## config.mk

```make
export PLATFORM = ihp-sg13g2
export DESIGN_NAME = lcd_text_frame
export DESIGN_NICKNAME = d
export VERILOG_FILES = /design/src/rtl/lcd_text_frame.sv
export SDC_FILE = /design/constraint.sdc
export NUM_CORES = 1
export LEC_CHECK = 0
export BUFFER_PORTS_ARGS = -buffer_cell sg13g2_buf_2
export CORE_MARGIN = 18
export CORE_UTILIZATION = 50
export DETAILED_ROUTE_END_ITERATION = 7
export GPL_ROUTABILITY_DRIVEN = 0
export GPL_TIMING_DRIVEN = 0
export PLACE_DENSITY = 0.82
export REMOVE_ABC_BUFFERS = 1
export SLEW_MARGIN = 15
export SYNTH_ARGS = -nofsm -noshare
export SYNTH_HDL_FRONTEND = slang
export SYNTH_SLANG_ARGS = --single-unit
```

## constraint.sdc

```tcl
create_clock -name clk -period 1.7 [get_ports clk]
set_clock_uncertainty 0.15 [all_clocks]
set_input_delay 0.255 -clock clk [delete_from_list [all_inputs] [get_ports clk]]
set_output_delay 0.255 -clock clk [all_outputs]
set_load 0.03 [all_outputs]
```

## src/rtl/lcd_text_frame.sv

```systemverilog
// Character frame buffer for the front-panel HD44780 LCD driver.
// Holds the current screen text and keypad digit entry, and rebuilds the frame one byte per clock after any change.
module lcd_text_frame #(
    parameter int LINES          = 2,
    parameter int CHARS_PER_LINE = 16,
    parameter int DIGITS         = 10,
    parameter int ADDR_W         = 5,
    parameter int CNT_W          = 4
) (
    input  logic                  clk,
    input  logic                  rst_n,
    input  logic [1:0]            mode,
    input  logic                  key_valid,
    input  logic [3:0]            key_code,
    input  logic [ADDR_W-1:0]     rd_addr,
    output logic [7:0]            rd_data,
    output logic                  busy,
    output logic                  frame_ready,
    output logic [4*DIGITS-1:0]   digits,
    output logic [CNT_W-1:0]      digit_count,
    output logic                  entry_full
);

    localparam int N     = LINES * CHARS_PER_LINE;
    localparam int DEPTH = 2 ** ADDR_W;
    localparam int COL_W = $clog2(CHARS_PER_LINE) + 1;
    localparam int LN_W  = $clog2(LINES);

    localparam logic [127:0] TXT_WELCOME0 = "    Welcome!    ";
    localparam logic [127:0] TXT_WELCOME1 = " Enter R. No. : ";
    localparam logic [127:0] TXT_ENTRY0   = "Registration No.";
    localparam logic [127:0] TXT_VALID0   = "  Valid Number  ";
    localparam logic [127:0] TXT_INVALID0 = " Invalid Number ";
    localparam logic [127:0] TXT_BLANK    = "                ";

    typedef enum logic [1:0] {WELCOME, ENTRY, VALID, INVALID} mode_t;
    typedef enum logic [1:0] {S_IDLE, S_FILL, S_DONE} state_t;

    state_t              state, state_nxt;
    mode_t               mode_q;
    logic                pending;
    logic                start_fill;
    logic [ADDR_W-1:0]   idx;
    logic [COL_W-1:0]    col;
    logic [LN_W-1:0]     line;
    logic [7:0]          frame [DEPTH];
    logic [7:0]          wr_char;
    logic [4*DIGITS-1:0] digits_nxt;
    logic [CNT_W-1:0]    count_nxt;
    logic                key_accept;
    logic                mode_change;
    logic                last;

    assign entry_full  = (digit_count == CNT_W'(DIGITS));
    assign mode_change = (mode != mode_q);
    assign last        = (idx == ADDR_W'(N - 1));

    // Digit-entry register update; keys only count on the ENTRY screen.
    // NOTE: every always_comb output gets a default first so no latch is inferred.
    always_comb begin
        digits_nxt = digits;
        count_nxt  = digit_count;
        key_accept = 1'b0;
        if (mode_change && mode == WELCOME) begin
            digits_nxt = '1;
            count_nxt  = '0;
        end
        if (key_valid && mode == ENTRY) begin
            if (key_code <= 4'd9) begin
                if (!entry_full) begin
                    for (int i = 0; i < DIGITS; i++)
                        if (digit_count == CNT_W'(i)) digits_nxt[4*i +: 4] = key_code;
                    count_nxt  = digit_count + CNT_W'(1);
                    key_accept = 1'b1;
                end
            end else if (key_code == 4'hA) begin
                if (digit_count != '0) begin
                    for (int i = 0; i < DIGITS; i++)
                        if (digit_count == CNT_W'(i + 1)) digits_nxt[4*i +: 4] = 4'hF;
                    count_nxt  = digit_count - CNT_W'(1);
                    key_accept = 1'b1;
                end
            end else if (key_code == 4'hB) begin
                digits_nxt = '1;
                count_nxt  = '0;
                key_accept = 1'b1;
            end
        end
    end

    // Character for the byte the sequencer is writing this cycle.
    always_comb begin
        logic [127:0] txt;
        logic [3:0]   nib;
        txt     = TXT_BLANK;
        nib     = 4'hF;
        wr_char = 8'h20;
        if (line == '0) begin
            case (mode_q)
                WELCOME: txt = TXT_WELCOME0;
                ENTRY:   txt = TXT_ENTRY0;
                VALID:   txt = TXT_VALID0;
                default: txt = TXT_INVALID0;
            endcase
        end else if (line == LN_W'(1) && mode_q == WELCOME) begin
            txt = TXT_WELCOME1;
        end
        if (col < COL_W'(16)) wr_char = txt[{~col[3:0], 3'b000} +: 8];
        if (line == LN_W'(1) && mode_q == ENTRY && col < COL_W'(DIGITS)) begin
            for (int i = 0; i < DIGITS; i++)
                if (col == COL_W'(i)) nib = digits[4*i +: 4];
            if (nib <= 4'd9)       wr_char = 8'h30 + {4'h0, nib};
            else if (nib == 4'hF)  wr_char = 8'h5F;
            else                   wr_char = 8'h3F;
        end
    end

    always_comb begin
        state_nxt   = state;
        start_fill  = 1'b0;
        busy        = 1'b0;
        frame_ready = 1'b0;
        case (state)
            S_IDLE: begin
                if (pending) begin
                    start_fill = 1'b1;
                    state_nxt  = S_FILL;
                end
            end
            S_FILL: begin
                busy = 1'b1;
                if (last) state_nxt = S_DONE;
            end
            S_DONE: begin
                // A trigger seen here means the frame just written is already stale.
                if (pending) begin
                    start_fill = 1'b1;
                    state_nxt  = S_FILL;
                end else begin
                    frame_ready = 1'b1;
                    state_nxt   = S_IDLE;
                end
            end
            default: state_nxt = S_IDLE;
        endcase
    end

    // NOTE: sequential state uses non-blocking assignments only.
    always_ff @(posedge clk or negedge rst_n) begin
        if (!rst_n) begin
            state       <= S_IDLE;
            mode_q      <= WELCOME;
            pending     <= 1'b1;
            digits      <= '1;
            digit_count <= '0;
            idx         <= '0;
            col         <= '0;
            line        <= '0;
        end else begin
            state       <= state_nxt;
            digits      <= digits_nxt;
            digit_count <= count_nxt;
            if (mode_change) mode_q <= mode_t'(mode);
            pending <= key_accept | mode_change | (pending & ~start_fill);
            if (start_fill) begin
                idx  <= '0;
                col  <= '0;
                line <= '0;
            end else if (state == S_FILL) begin
                idx <= idx + ADDR_W'(1);
                if (col == COL_W'(CHARS_PER_LINE - 1)) begin
                    col  <= '0;
                    line <= line + LN_W'(1);
                end else begin
                    col <= col + COL_W'(1);
                end
            end
        end
    end

    // NOTE: the frame store is reset because the panel must show blanks straight out of reset;
    // entries at or above N are never written and stay blank.
    always_ff @(posedge clk or negedge rst_n) begin
        if (!rst_n) begin
            for (int i = 0; i < DEPTH; i++) frame[i] <= 8'h20;
            rd_data <= 8'h20;
        end else begin
            rd_data <= frame[rd_addr];
            if (state == S_FILL) frame[idx] <= wr_char;
        end
    end

endmodule
```

==> impl_metrics.ini, run 1 <==
[synth]
seq_area_frac_synth = 0.4741
yosysUniqueCellTypes = 37
syn_area_sq_um = 30070
ys_seq_elements = 291
avgSynthCellArea_sq_um = 16.98
syn_inst = 1771
ys_warn_count = 1

[drt]
drt-initial-drc-count = 1931
drt_wl_total_mm = 81.50
route.detailed.drc = 0
dr.pass1.iters = 5
viasPerCell = 7.723
ant_nets = 0
wl_per_cell_um = 39.30
vias = 16020

[floorplanning]
start_util = 0.5078
io_pins = 69
design.die.area_sq_um = 79100
core-area_sq_um = 59220
die_h_um = 281.2
die_w_um = 281.2
tap_cells = 0
rows = 64

[sta]
fin_crit_sh = 1.292
relSlewSlack = 0.7426
rsz0062_at_grt = true
slew_viol_final = 0
setup_violations = 243
fmax_mhz = 455.4
hold_viol_final = 0
min_period_ns = 2.196
drv_fanout = 0
setup_ws_ns = -0.4960
holdWs_ns = 0.06108
tns_ns = -85.81
worst_pin_slew_ns = 0.6455

[place]
pre_cts_slack_ns = -1.342
dpl.hpwl_mm = 49.09
io_buffers = 67

[layout]
area_growth_pct = 22.87
fillers = 2578
final_common_cell = dfrbpq_1
mostFrequentLayoutCells = dfrbpq_1 (285), nor2_1 (228), buf_1 (227)
nets = 2086
num_antenna_cells = 0
drive_above_1_share = 0.2223

[flow_run]
cap_violations = 0

[clock_tree]
htreeDepth = 3
clk_latency_ns = 0.32
root_buffer = buf_8
numCtsBuffers = 46
clkSinkCount = 291
cts_buffer_depth = 3
clk_pin_slew_ns = 0.03
tritoncts = built

[power]
p_leak_nw = 1766
totalPowerFinal_mw = 17.01
vdd_drop_max_mv = 10.98
pwr_density_cell_nw_per_um2 = 460.4

[setup_path]
cp.arrival_ns = 2.22
worst-path-max-fanout = 8
critPathCaptureType = flop
startpoint_type = flop
path_class = flop to flop
cp.required_ns = 1.72

[grt]
track_usage = 0.1235
grt_pass1_wl_mm = 114.9
antenna_found_initial = 0
grt_max_degree = 9
overflow = 0
grt_pass1_vias = 14730

[status]
status = finished, violations left
violations = negative setup slack

[worst_hold_path]
hp-class = input port to flop
==> area by class of cell <==
type	instances	area (sq um)	area share
timing repair buffer	453	6379	0.1727
clock buffer	50	2072	0.05608
inverter	73	402.8	0.01090
tie	1	7.258	0.0001964
multi-input combinational	1206	13820	0.3740
sequential	291	14270	0.3861
==> routing by layer <==
| metal | track usage | wire (um) |
|---|---|---|
| Metal3 | 0.1634 | 30480 |
| Metal2 | 0.3214 | 39510 |
| Metal5 | 0 | 295 |
| Metal4 | 0.03010 | 11220 |
==> report_power, final <==
group          total, mW  internal [mW]  switching, mW
clock               6.04           3.88           2.15
sequential          9.52           9.40          0.117
combinational       1.46          0.671          0.786
==> registers in the layout (all words and copies together) (netlist names), 2 cells and up <==
name and cells:
col 5, idx 5, rd_data 7, digit_count 4
mode_q 2, state 2, frame 224, digits 40
==> final timing paths <==
path / slack (ns) / end / startpoint / cells past startpoint
max reg2reg: -0.50 / frame[56] / col[1] / 14
min reg2reg: 0.14 / frame[92] / frame[92] / 2
min: 0.06 / pending / mode[1] / 3
max in group asynchronous: 0.32 / idx[0] / rst_n / 5
max: -0.50 / frame[56] / col[1] / 14
min in group asynchronous: 0.26 / digits[26] / rst_n / 2
==> worst max-delay path, cell delays in order, from the launching register on <==
cell      delay, ns
dfrbpq_2       0.22
buf_8          0.10
buf_16         0.06
nor2b_2        0.18
buf_2          0.14
buf_1          0.08
nand4_1        0.09
a221oi_1       0.15
buf_2          0.13
buf_1          0.09
o21ai_1        0.07
a221oi_1       0.25
buf_8          0.19
buf_16         0.10
a21oi_2        0.06
==> cells in the mapped netlist (all sizes together) <==
cell,number,area share
nor2b,40,0.012
buf,200,0.076
xnor2,3,0.0014
a21oi,192,0.063
mux4,67,0.085
nand3b,12,0.0051
or3,5,0.0021
o21ai,203,0.061
a221oi,17,0.0082
tielo,1,0.00024
nand2,174,0.042
and4,2,0.00097
a21o,14,0.0059
and2,39,0.012
mux2,47,0.028
xor2,4,0.0019
dfrbpq,291,0.47
nor3,23,0.0077
nand3,24,0.0072
inv,73,0.013
or2,14,0.0042
a22oi,18,0.0065
and3,8,0.0034
nand2b,44,0.013
nand4,9,0.0033
nor2,243,0.059
nor4,4,0.0018
==> per-stage QoR <==
stage,std cells,util,cell area (sq um)
CTS,2025,0.6018,35640
floorplan,1571,-,27780
global placement,1638,0.4793,28380
detailed placement,1892,0.5104,30230
global route,2074,0.6239,36950
finish,2074,0.6239,36950
==> timing repair <==
action | 4_1_cts | 5_1_grt
setup endpoints to repair | 278 | 270
resized for setup | 386 | 131
pin swaps | 42 | 58
hold buffers | 2 | 0
setup buffers | 87 | 68
hold endpoints to repair | 2 | 0
==> logic make-up after synthesis <==
logic type / count (synthesis) / share of synthesized area
AOI/OAI and AO/OA: 444 / 0.1452
buffers and inverters: 273 / 0.08954
muxes: 114 / 0.1133
DFF: 291 / 0.4741
and+or+nand+nor: 641 / 0.1743
other: 1 / 0.0002413
xor gates and xnor gates: 7 / 0.003379
Power figures use the tool's default switching activity.
==> run 2, diff against run 1 <==
Settings changed: ABC_AREA set to 1, CORE_MARGIN 18 to unset, PLACE_DENSITY 0.82 to unset, PLACE_DENSITY_LB_ADDON set to 0.08.
==> impl_metrics.ini, run 2 <==
[floorplanning]
die_w_um = 287.9
core-area_sq_um = 62990
design.die.area_sq_um = 82890
io_pins = 69
start_util = 0.5077
die_h_um = 287.9
rows = 66
tap_cells = 0

[synth]
netlist_top_cells_area = dfrbpq_1 (45%), a21oi_1 (7.3%), nand2_1 (7.1%)
synth_flop_cell = dfrbpq_1
synth.largest_area_cell = dfrbpq_1
ys_warn_count = 1
syn_area_sq_um = 31980
yosysTopAreaCellShare = 0.4458
yosysUniqueCellTypes = 37
ys_seq_elements = 291
syn_inst = 2141
avgSynthCellArea_sq_um = 14.94
ys_top_cells_by_count = nand2_1 (313), dfrbpq_1 (291), a21oi_1 (257), inv_1 (191), o21ai_1 (180)
seq_area_frac_synth = 0.4458
yosysMostFrequentCell = nand2_1

[drt]
drt_wl_total_mm = 75.69
viasPerCell = 6.554
drt-initial-drc-count = 1026
dr.pass1.iters = 5
wl_per_cell_um = 32.32
route.detailed.drc = 0
ant_nets = 0
vias = 15350

[clock_tree]
tritoncts = built
htreeDepth = 3
clk_latency_ns = 0.32
numCtsBuffers = 46
root_buffer = buf_8
cts_buffer_depth = 3
clk_pin_slew_ns = 0.03
clkSinkCount = 291

[grt]
overflow = 0
antenna_found_initial = 0
track_usage = 0.1190
grt_pass1_vias = 15480
grt_max_degree = 9
grt_pass1_wl_mm = 113.9

[sta]
slew_viol_final = 0
rsz0062_at_grt = true
relSlewSlack = 0.8324
worst_pin_slew_ns = 0.4201
setup_ws_ns = -0.2263
fin_crit_sh = 1.133
min_period_ns = 1.926
setup_violations = 230
holdWs_ns = 0.08744
drv_fanout = 0
fmax_mhz = 519.1
hold_viol_final = 0

[status]
violations = negative setup slack
status = finished, violations left

[setup_path]
worst-path-max-fanout = 8
r2r-start = col[1]
cp.arrival_ns = 1.97
startpoint = col[1]
critPathCaptureType = flop
cp.required_ns = 1.75
path_class = flop to flop
startpoint_type = flop

[layout]
num_antenna_cells = 0
largestRegisters = frame (224), digits (40), rd_data (7)
area_growth_pct = 11.84
drive_above_1_share = 0.2852
multiInputGateArea_sq_um = 14090
regMostFlops = frame
final_common_cell = nand2_1
largest_reg_flops = 224
regArea_sq_um = 14260
nets = 2354
mostFrequentLayoutCells = nand2_1 (295), dfrbpq_1 (287), a21oi_1 (252)
fillers = 3423

[power]
p_leak_nw = 1944
vdd_drop_max_mv = 26.60
pwr_density_cell_nw_per_um2 = 852.0

[worst_hold_path]
hp-class = input port to flop
hold_path_startpoint = rd_addr[3]

[place]
pre_cts_slack_ns = -1.547
io_buffers = 67
dpl.hpwl_mm = 56.80

[flow_run]
cap_violations = 0
run 2: area by class of cell:
cell class | count | share of cell area
Clock buffer | 50 | 0.05793
Inverter | 231 | 0.04007
Multi-Input combinational cell | 1450 | 0.3940
Sequential cell | 291 | 0.3988
Tie cell | 1 | 0.0002029
Timing Repair Buffer | 319 | 0.1091
run 2: repair_timing:
| item | in CTS | in global routing |
|---|---|---|
| gates resized for setup | 244 | 57 |
| pin swaps | 25 | 34 |
| hold buffers | 2 | 0 |
| setup buffers | 30 | 28 |
| hold endpoints to repair | 2 | 0 |
| endpoints found under the setup margin | 235 | 239 |
run 2: final timing paths:
kind,endpoint,slack (ns),cells after the start
worst max-delay path,frame[61],-0.23,22
worst min-delay path,rd_data[1],0.09,2
worst max register to register,frame[61],-0.23,22
worst min register to register,frame[90],0.14,2
max in group asynchronous,frame[224],0.17,6
min in group asynchronous,idx[4],0.30,2
run 2: report_power, final:
group	internal [mW]	switching, mW
registers	12.6	0.736
logic	4.86	6.26
clock network	3.88	2.13
run 2: routing by layer:
metal / global-route usage / up-vias / routed length (um)
Metal4: 0.008811 / 9 / 4013
Metal5: 0 / - / 40
Metal1: - / 7537 / -
Metal2: 0.2835 / 7304 / 37450
Metal3: 0.1930 / 500 / 34180
run 2: worst max-delay path: stages, from the launching register on:
cell and delay, ns:
dfrbpq_2 0.20, buf_8 0.09, inv_16 0.03, buf_16 0.06, nand2_2 0.05, nor2_2 0.13, nand2_2 0.13, nand2_1 0.06
nor2_1 0.04, nand2_2 0.05, nand2_2 0.05, nand2_2 0.03, nand2_2 0.06, nand2_2 0.04, nand2_2 0.08, nand2_2 0.04
nor2_2 0.04, buf_8 0.09, buf_16 0.08, buf_16 0.08, buf_16 0.08, nor3_2 0.10, nor2b_2 0.04
run 2: cell families after synthesis:
kind of cell    Yosys count  synth area share
other cells               1         0.0002269
simple gates            918            0.2678
xor+xnor                  3          0.001362
mux                      16          0.009077
buf+inv                 399            0.1225
compound gates          513            0.1533
flops                   291            0.4458
run 2: stage by stage:
step / cell area (sq um) / instances / util / total power, mW / TNS (ns)
2_1_floorplan: 29470 / 1973 / - / 18.55 / -102.11
3_3_place_gp: 30080 / 2040 / 0.4775 / 20.77 / -1076.06
3_5_place_dp: 31540 / 2241 / 0.5007 / 21.73 / -262.34
4_1_cts: 35190 / 2316 / 0.5587 / 29.71 / -43.26
5_1_grt: 35770 / 2342 / 0.5679 / 31.78 / -65.28
6_report: 35770 / 2342 / 0.5679 / 30.48 / -35.63
==> run 3, diff against run 2 <==
Settings changed: SETUP_SLACK_MARGIN set to 0.4.
==> impl_metrics.ini, run 3 (same netlist as run 2, synthesis figures left out) <==
[layout]
largest_reg_flops = 224
largestRegisters = frame (224), digits (40), rd_data (7)
multiInputGateArea_sq_um = 14300
mostFrequentLayoutCells = dfrbpq_1 (287), nand2_1 (258), a21oi_1 (241)
area_growth_pct = 18.55
fillers = 3262
num_antenna_cells = 0
final_core_util = 0.6019
final_common_cell = dfrbpq_1
nets = 2397
layout.cells.non_filler = 2385
drive_above_1_share = 0.3229
regArea_sq_um = 14260
regMostFlops = frame

[floorplanning]
rows = 66
tap_cells = 0
core-area_sq_um = 62990
die_w_um = 287.9
start_util = 0.5077
io_pins = 69
die_h_um = 287.9
design.die.area_sq_um = 82890

[sta]
setup_ws_ns = -0.2798
slew_viol_final = 0
hold_viol_final = 0
fin_crit_sh = 1.165
setup_violations = 225
rsz0062_at_grt = true
tns_ns = -47.52
worst_pin_slew_ns = 0.4461
fmax_mhz = 505.1
min_period_ns = 1.980
relSlewSlack = 0.8221
drv_fanout = 0

[grt]
grt_pass1_wl_mm = 116.6
track_usage = 0.1220
grt_max_degree = 9
grt_pass1_vias = 15810
antenna_found_initial = 0
overflow = 0

[power]
seq_power_share = 0.417
internal_power_mw = 22.56
pwr_density_cell_nw_per_um2 = 844.2
clockPowerShare = 0.188
p_leak_nw = 1874
vdd_drop_max_mv = 22.09
p_sw_mw = 9.447
switching_share = 0.2951
combPwrFrac = 0.395

[clock_tree]
root_buffer = buf_8
tritoncts = built
clkSinkCount = 291
clk_pin_slew_ns = 0.03
clk_latency_ns = 0.32
numCtsBuffers = 46
cts_buffer_depth = 3
htreeDepth = 3

[drt]
route.detailed.drc = 0
drt_wl_total_mm = 77.04
drt-initial-drc-count = 1013
viasPerCell = 6.524
wl_per_cell_um = 32.30
ant_nets = 0
vias = 15560
dr.pass1.iters = 5

[setup_path]
critical_path_buf_inv_count = 9
critPathCaptureType = flop
cp.required_ns = 1.74
cpPeakStageDelay_ns = 0.18
worst-path-max-fanout = 6
path_class = flop to flop
startpoint_type = flop
critical-path-slowest-cell = dfrbpq_1
cp.arrival_ns = 2.02
crit_family = simple AND/OR/NAND/NOR gates
path_common_cell = nand2_2
critical_path.cell_chain = buf_8, buf_16, inv_16, buf_16, buf_16, nor2_2, nand3_1, nand2_1, nor2_2, nand2_2, nand2_2, nand2_2, nand2_2, nand2_2, nand2_2, buf_2, a21oi_2, nand2_2, buf_8, buf_8, buf_16, nand2_2, nand2_2

[worst_hold_path]
hp-class = input port to flop

[status]
violations = negative setup slack
status = finished, violations left

[place]
pre_cts_slack_ns = -1.547
io_buffers = 67
dpl.hpwl_mm = 56.80
dp.cells = 2241

[flow_run]
cap_violations = 0
==> run 3: changes by cell type in the layout (fill, tap and decap cells not counted), sizes merged <==
cell and delta:
buf +43
==> run 3: power groups by stage <==
stage                     sequential [mW]  combinational [mW]  clock [mW]
after detailed placement             13.4                8.36           0
after global routing                 13.5                13.6        6.28
final                                13.4                12.6        6.01
after global placement               13.6                7.17           0
after floorplan                      13.3                5.26           0
after CTS                            13.3                12.0        6.03
==> run 3: routing by layer <==
metal / up-vias / part of all wire / track usage / wire, um
Metal3: 535 / 0.45 / 0.1962 / 34510
Metal4: 2 / 0.055 / 0.007775 / 4264
Metal2: 7398 / 0.50 / 0.2937 / 38250
Metal5: - / 0.00021 / 0 / 16
Metal1: 7624 / - / - / -
==> run 3: cell type report <==
| class | instances | area share |
|---|---|---|
| Multi-Input combinational cell | 1450 | 0.3773 |
| Sequential cell | 291 | 0.3762 |
| Timing Repair Buffer | 362 | 0.1531 |
| Clock buffer | 50 | 0.05465 |
| Inverter | 231 | 0.03862 |
| Tie cell | 1 | 0.0001914 |
==> run 3: worst reg2reg max path: stages (launching register included) <==
cell and delay, ns:
dfrbpq_1 0.18, buf_8 0.08, buf_16 0.07, inv_16 0.02
buf_16 0.07, buf_16 0.07, nor2_2 0.12, nand3_1 0.11
nand2_1 0.07, nor2_2 0.05, nand2_2 0.04, nand2_2 0.05
nand2_2 0.04, nand2_2 0.06, nand2_2 0.04, nand2_2 0.06
buf_2 0.09, a21oi_2 0.07, nand2_2 0.10, buf_8 0.11
buf_8 0.08, buf_16 0.07, nand2_2 0.03, nand2_2 0.04
==> run 3: final timing paths <==
kind	from	to	slack [ns]	cells past startpoint
worst max-delay path	col[1]	frame[233]	-0.28	23
worst min register to register	frame[106]	frame[106]	0.14	2
min in group asynchronous	rst_n	idx[4]	0.32	2
worst min-delay path	rd_addr[3]	rd_data[1]	0.08	2
worst max register to register	col[1]	frame[233]	-0.28	23
max in group asynchronous	rst_n	frame[224]	0.13	6
==> run 3: stage by stage <==
step / hold WS (ns) / instance area [sq um] / power [mW]
5_1_grt: 0.05412 / 37920 / 33.37
2_1_floorplan: 0.1212 / 29470 / 18.55
4_1_cts: 0.05747 / 37560 / 31.32
3_3_place_gp: 0.1319 / 30080 / 20.77
3_5_place_dp: 0.1343 / 31540 / 21.73
6_report: 0.07867 / 37920 / 32.01
==> run 3: what timing repair did <==
| action | in CTS | in global routing |
|---|---|---|
| setup endpoints to repair | 312 | 347 |
| setup buffers | 88 | 4 |
| resized for setup | 463 | 42 |
| hold endpoints to repair | 2 | 0 |
| pin swaps | 81 | 18 |
| hold buffers | 2 | 0 |
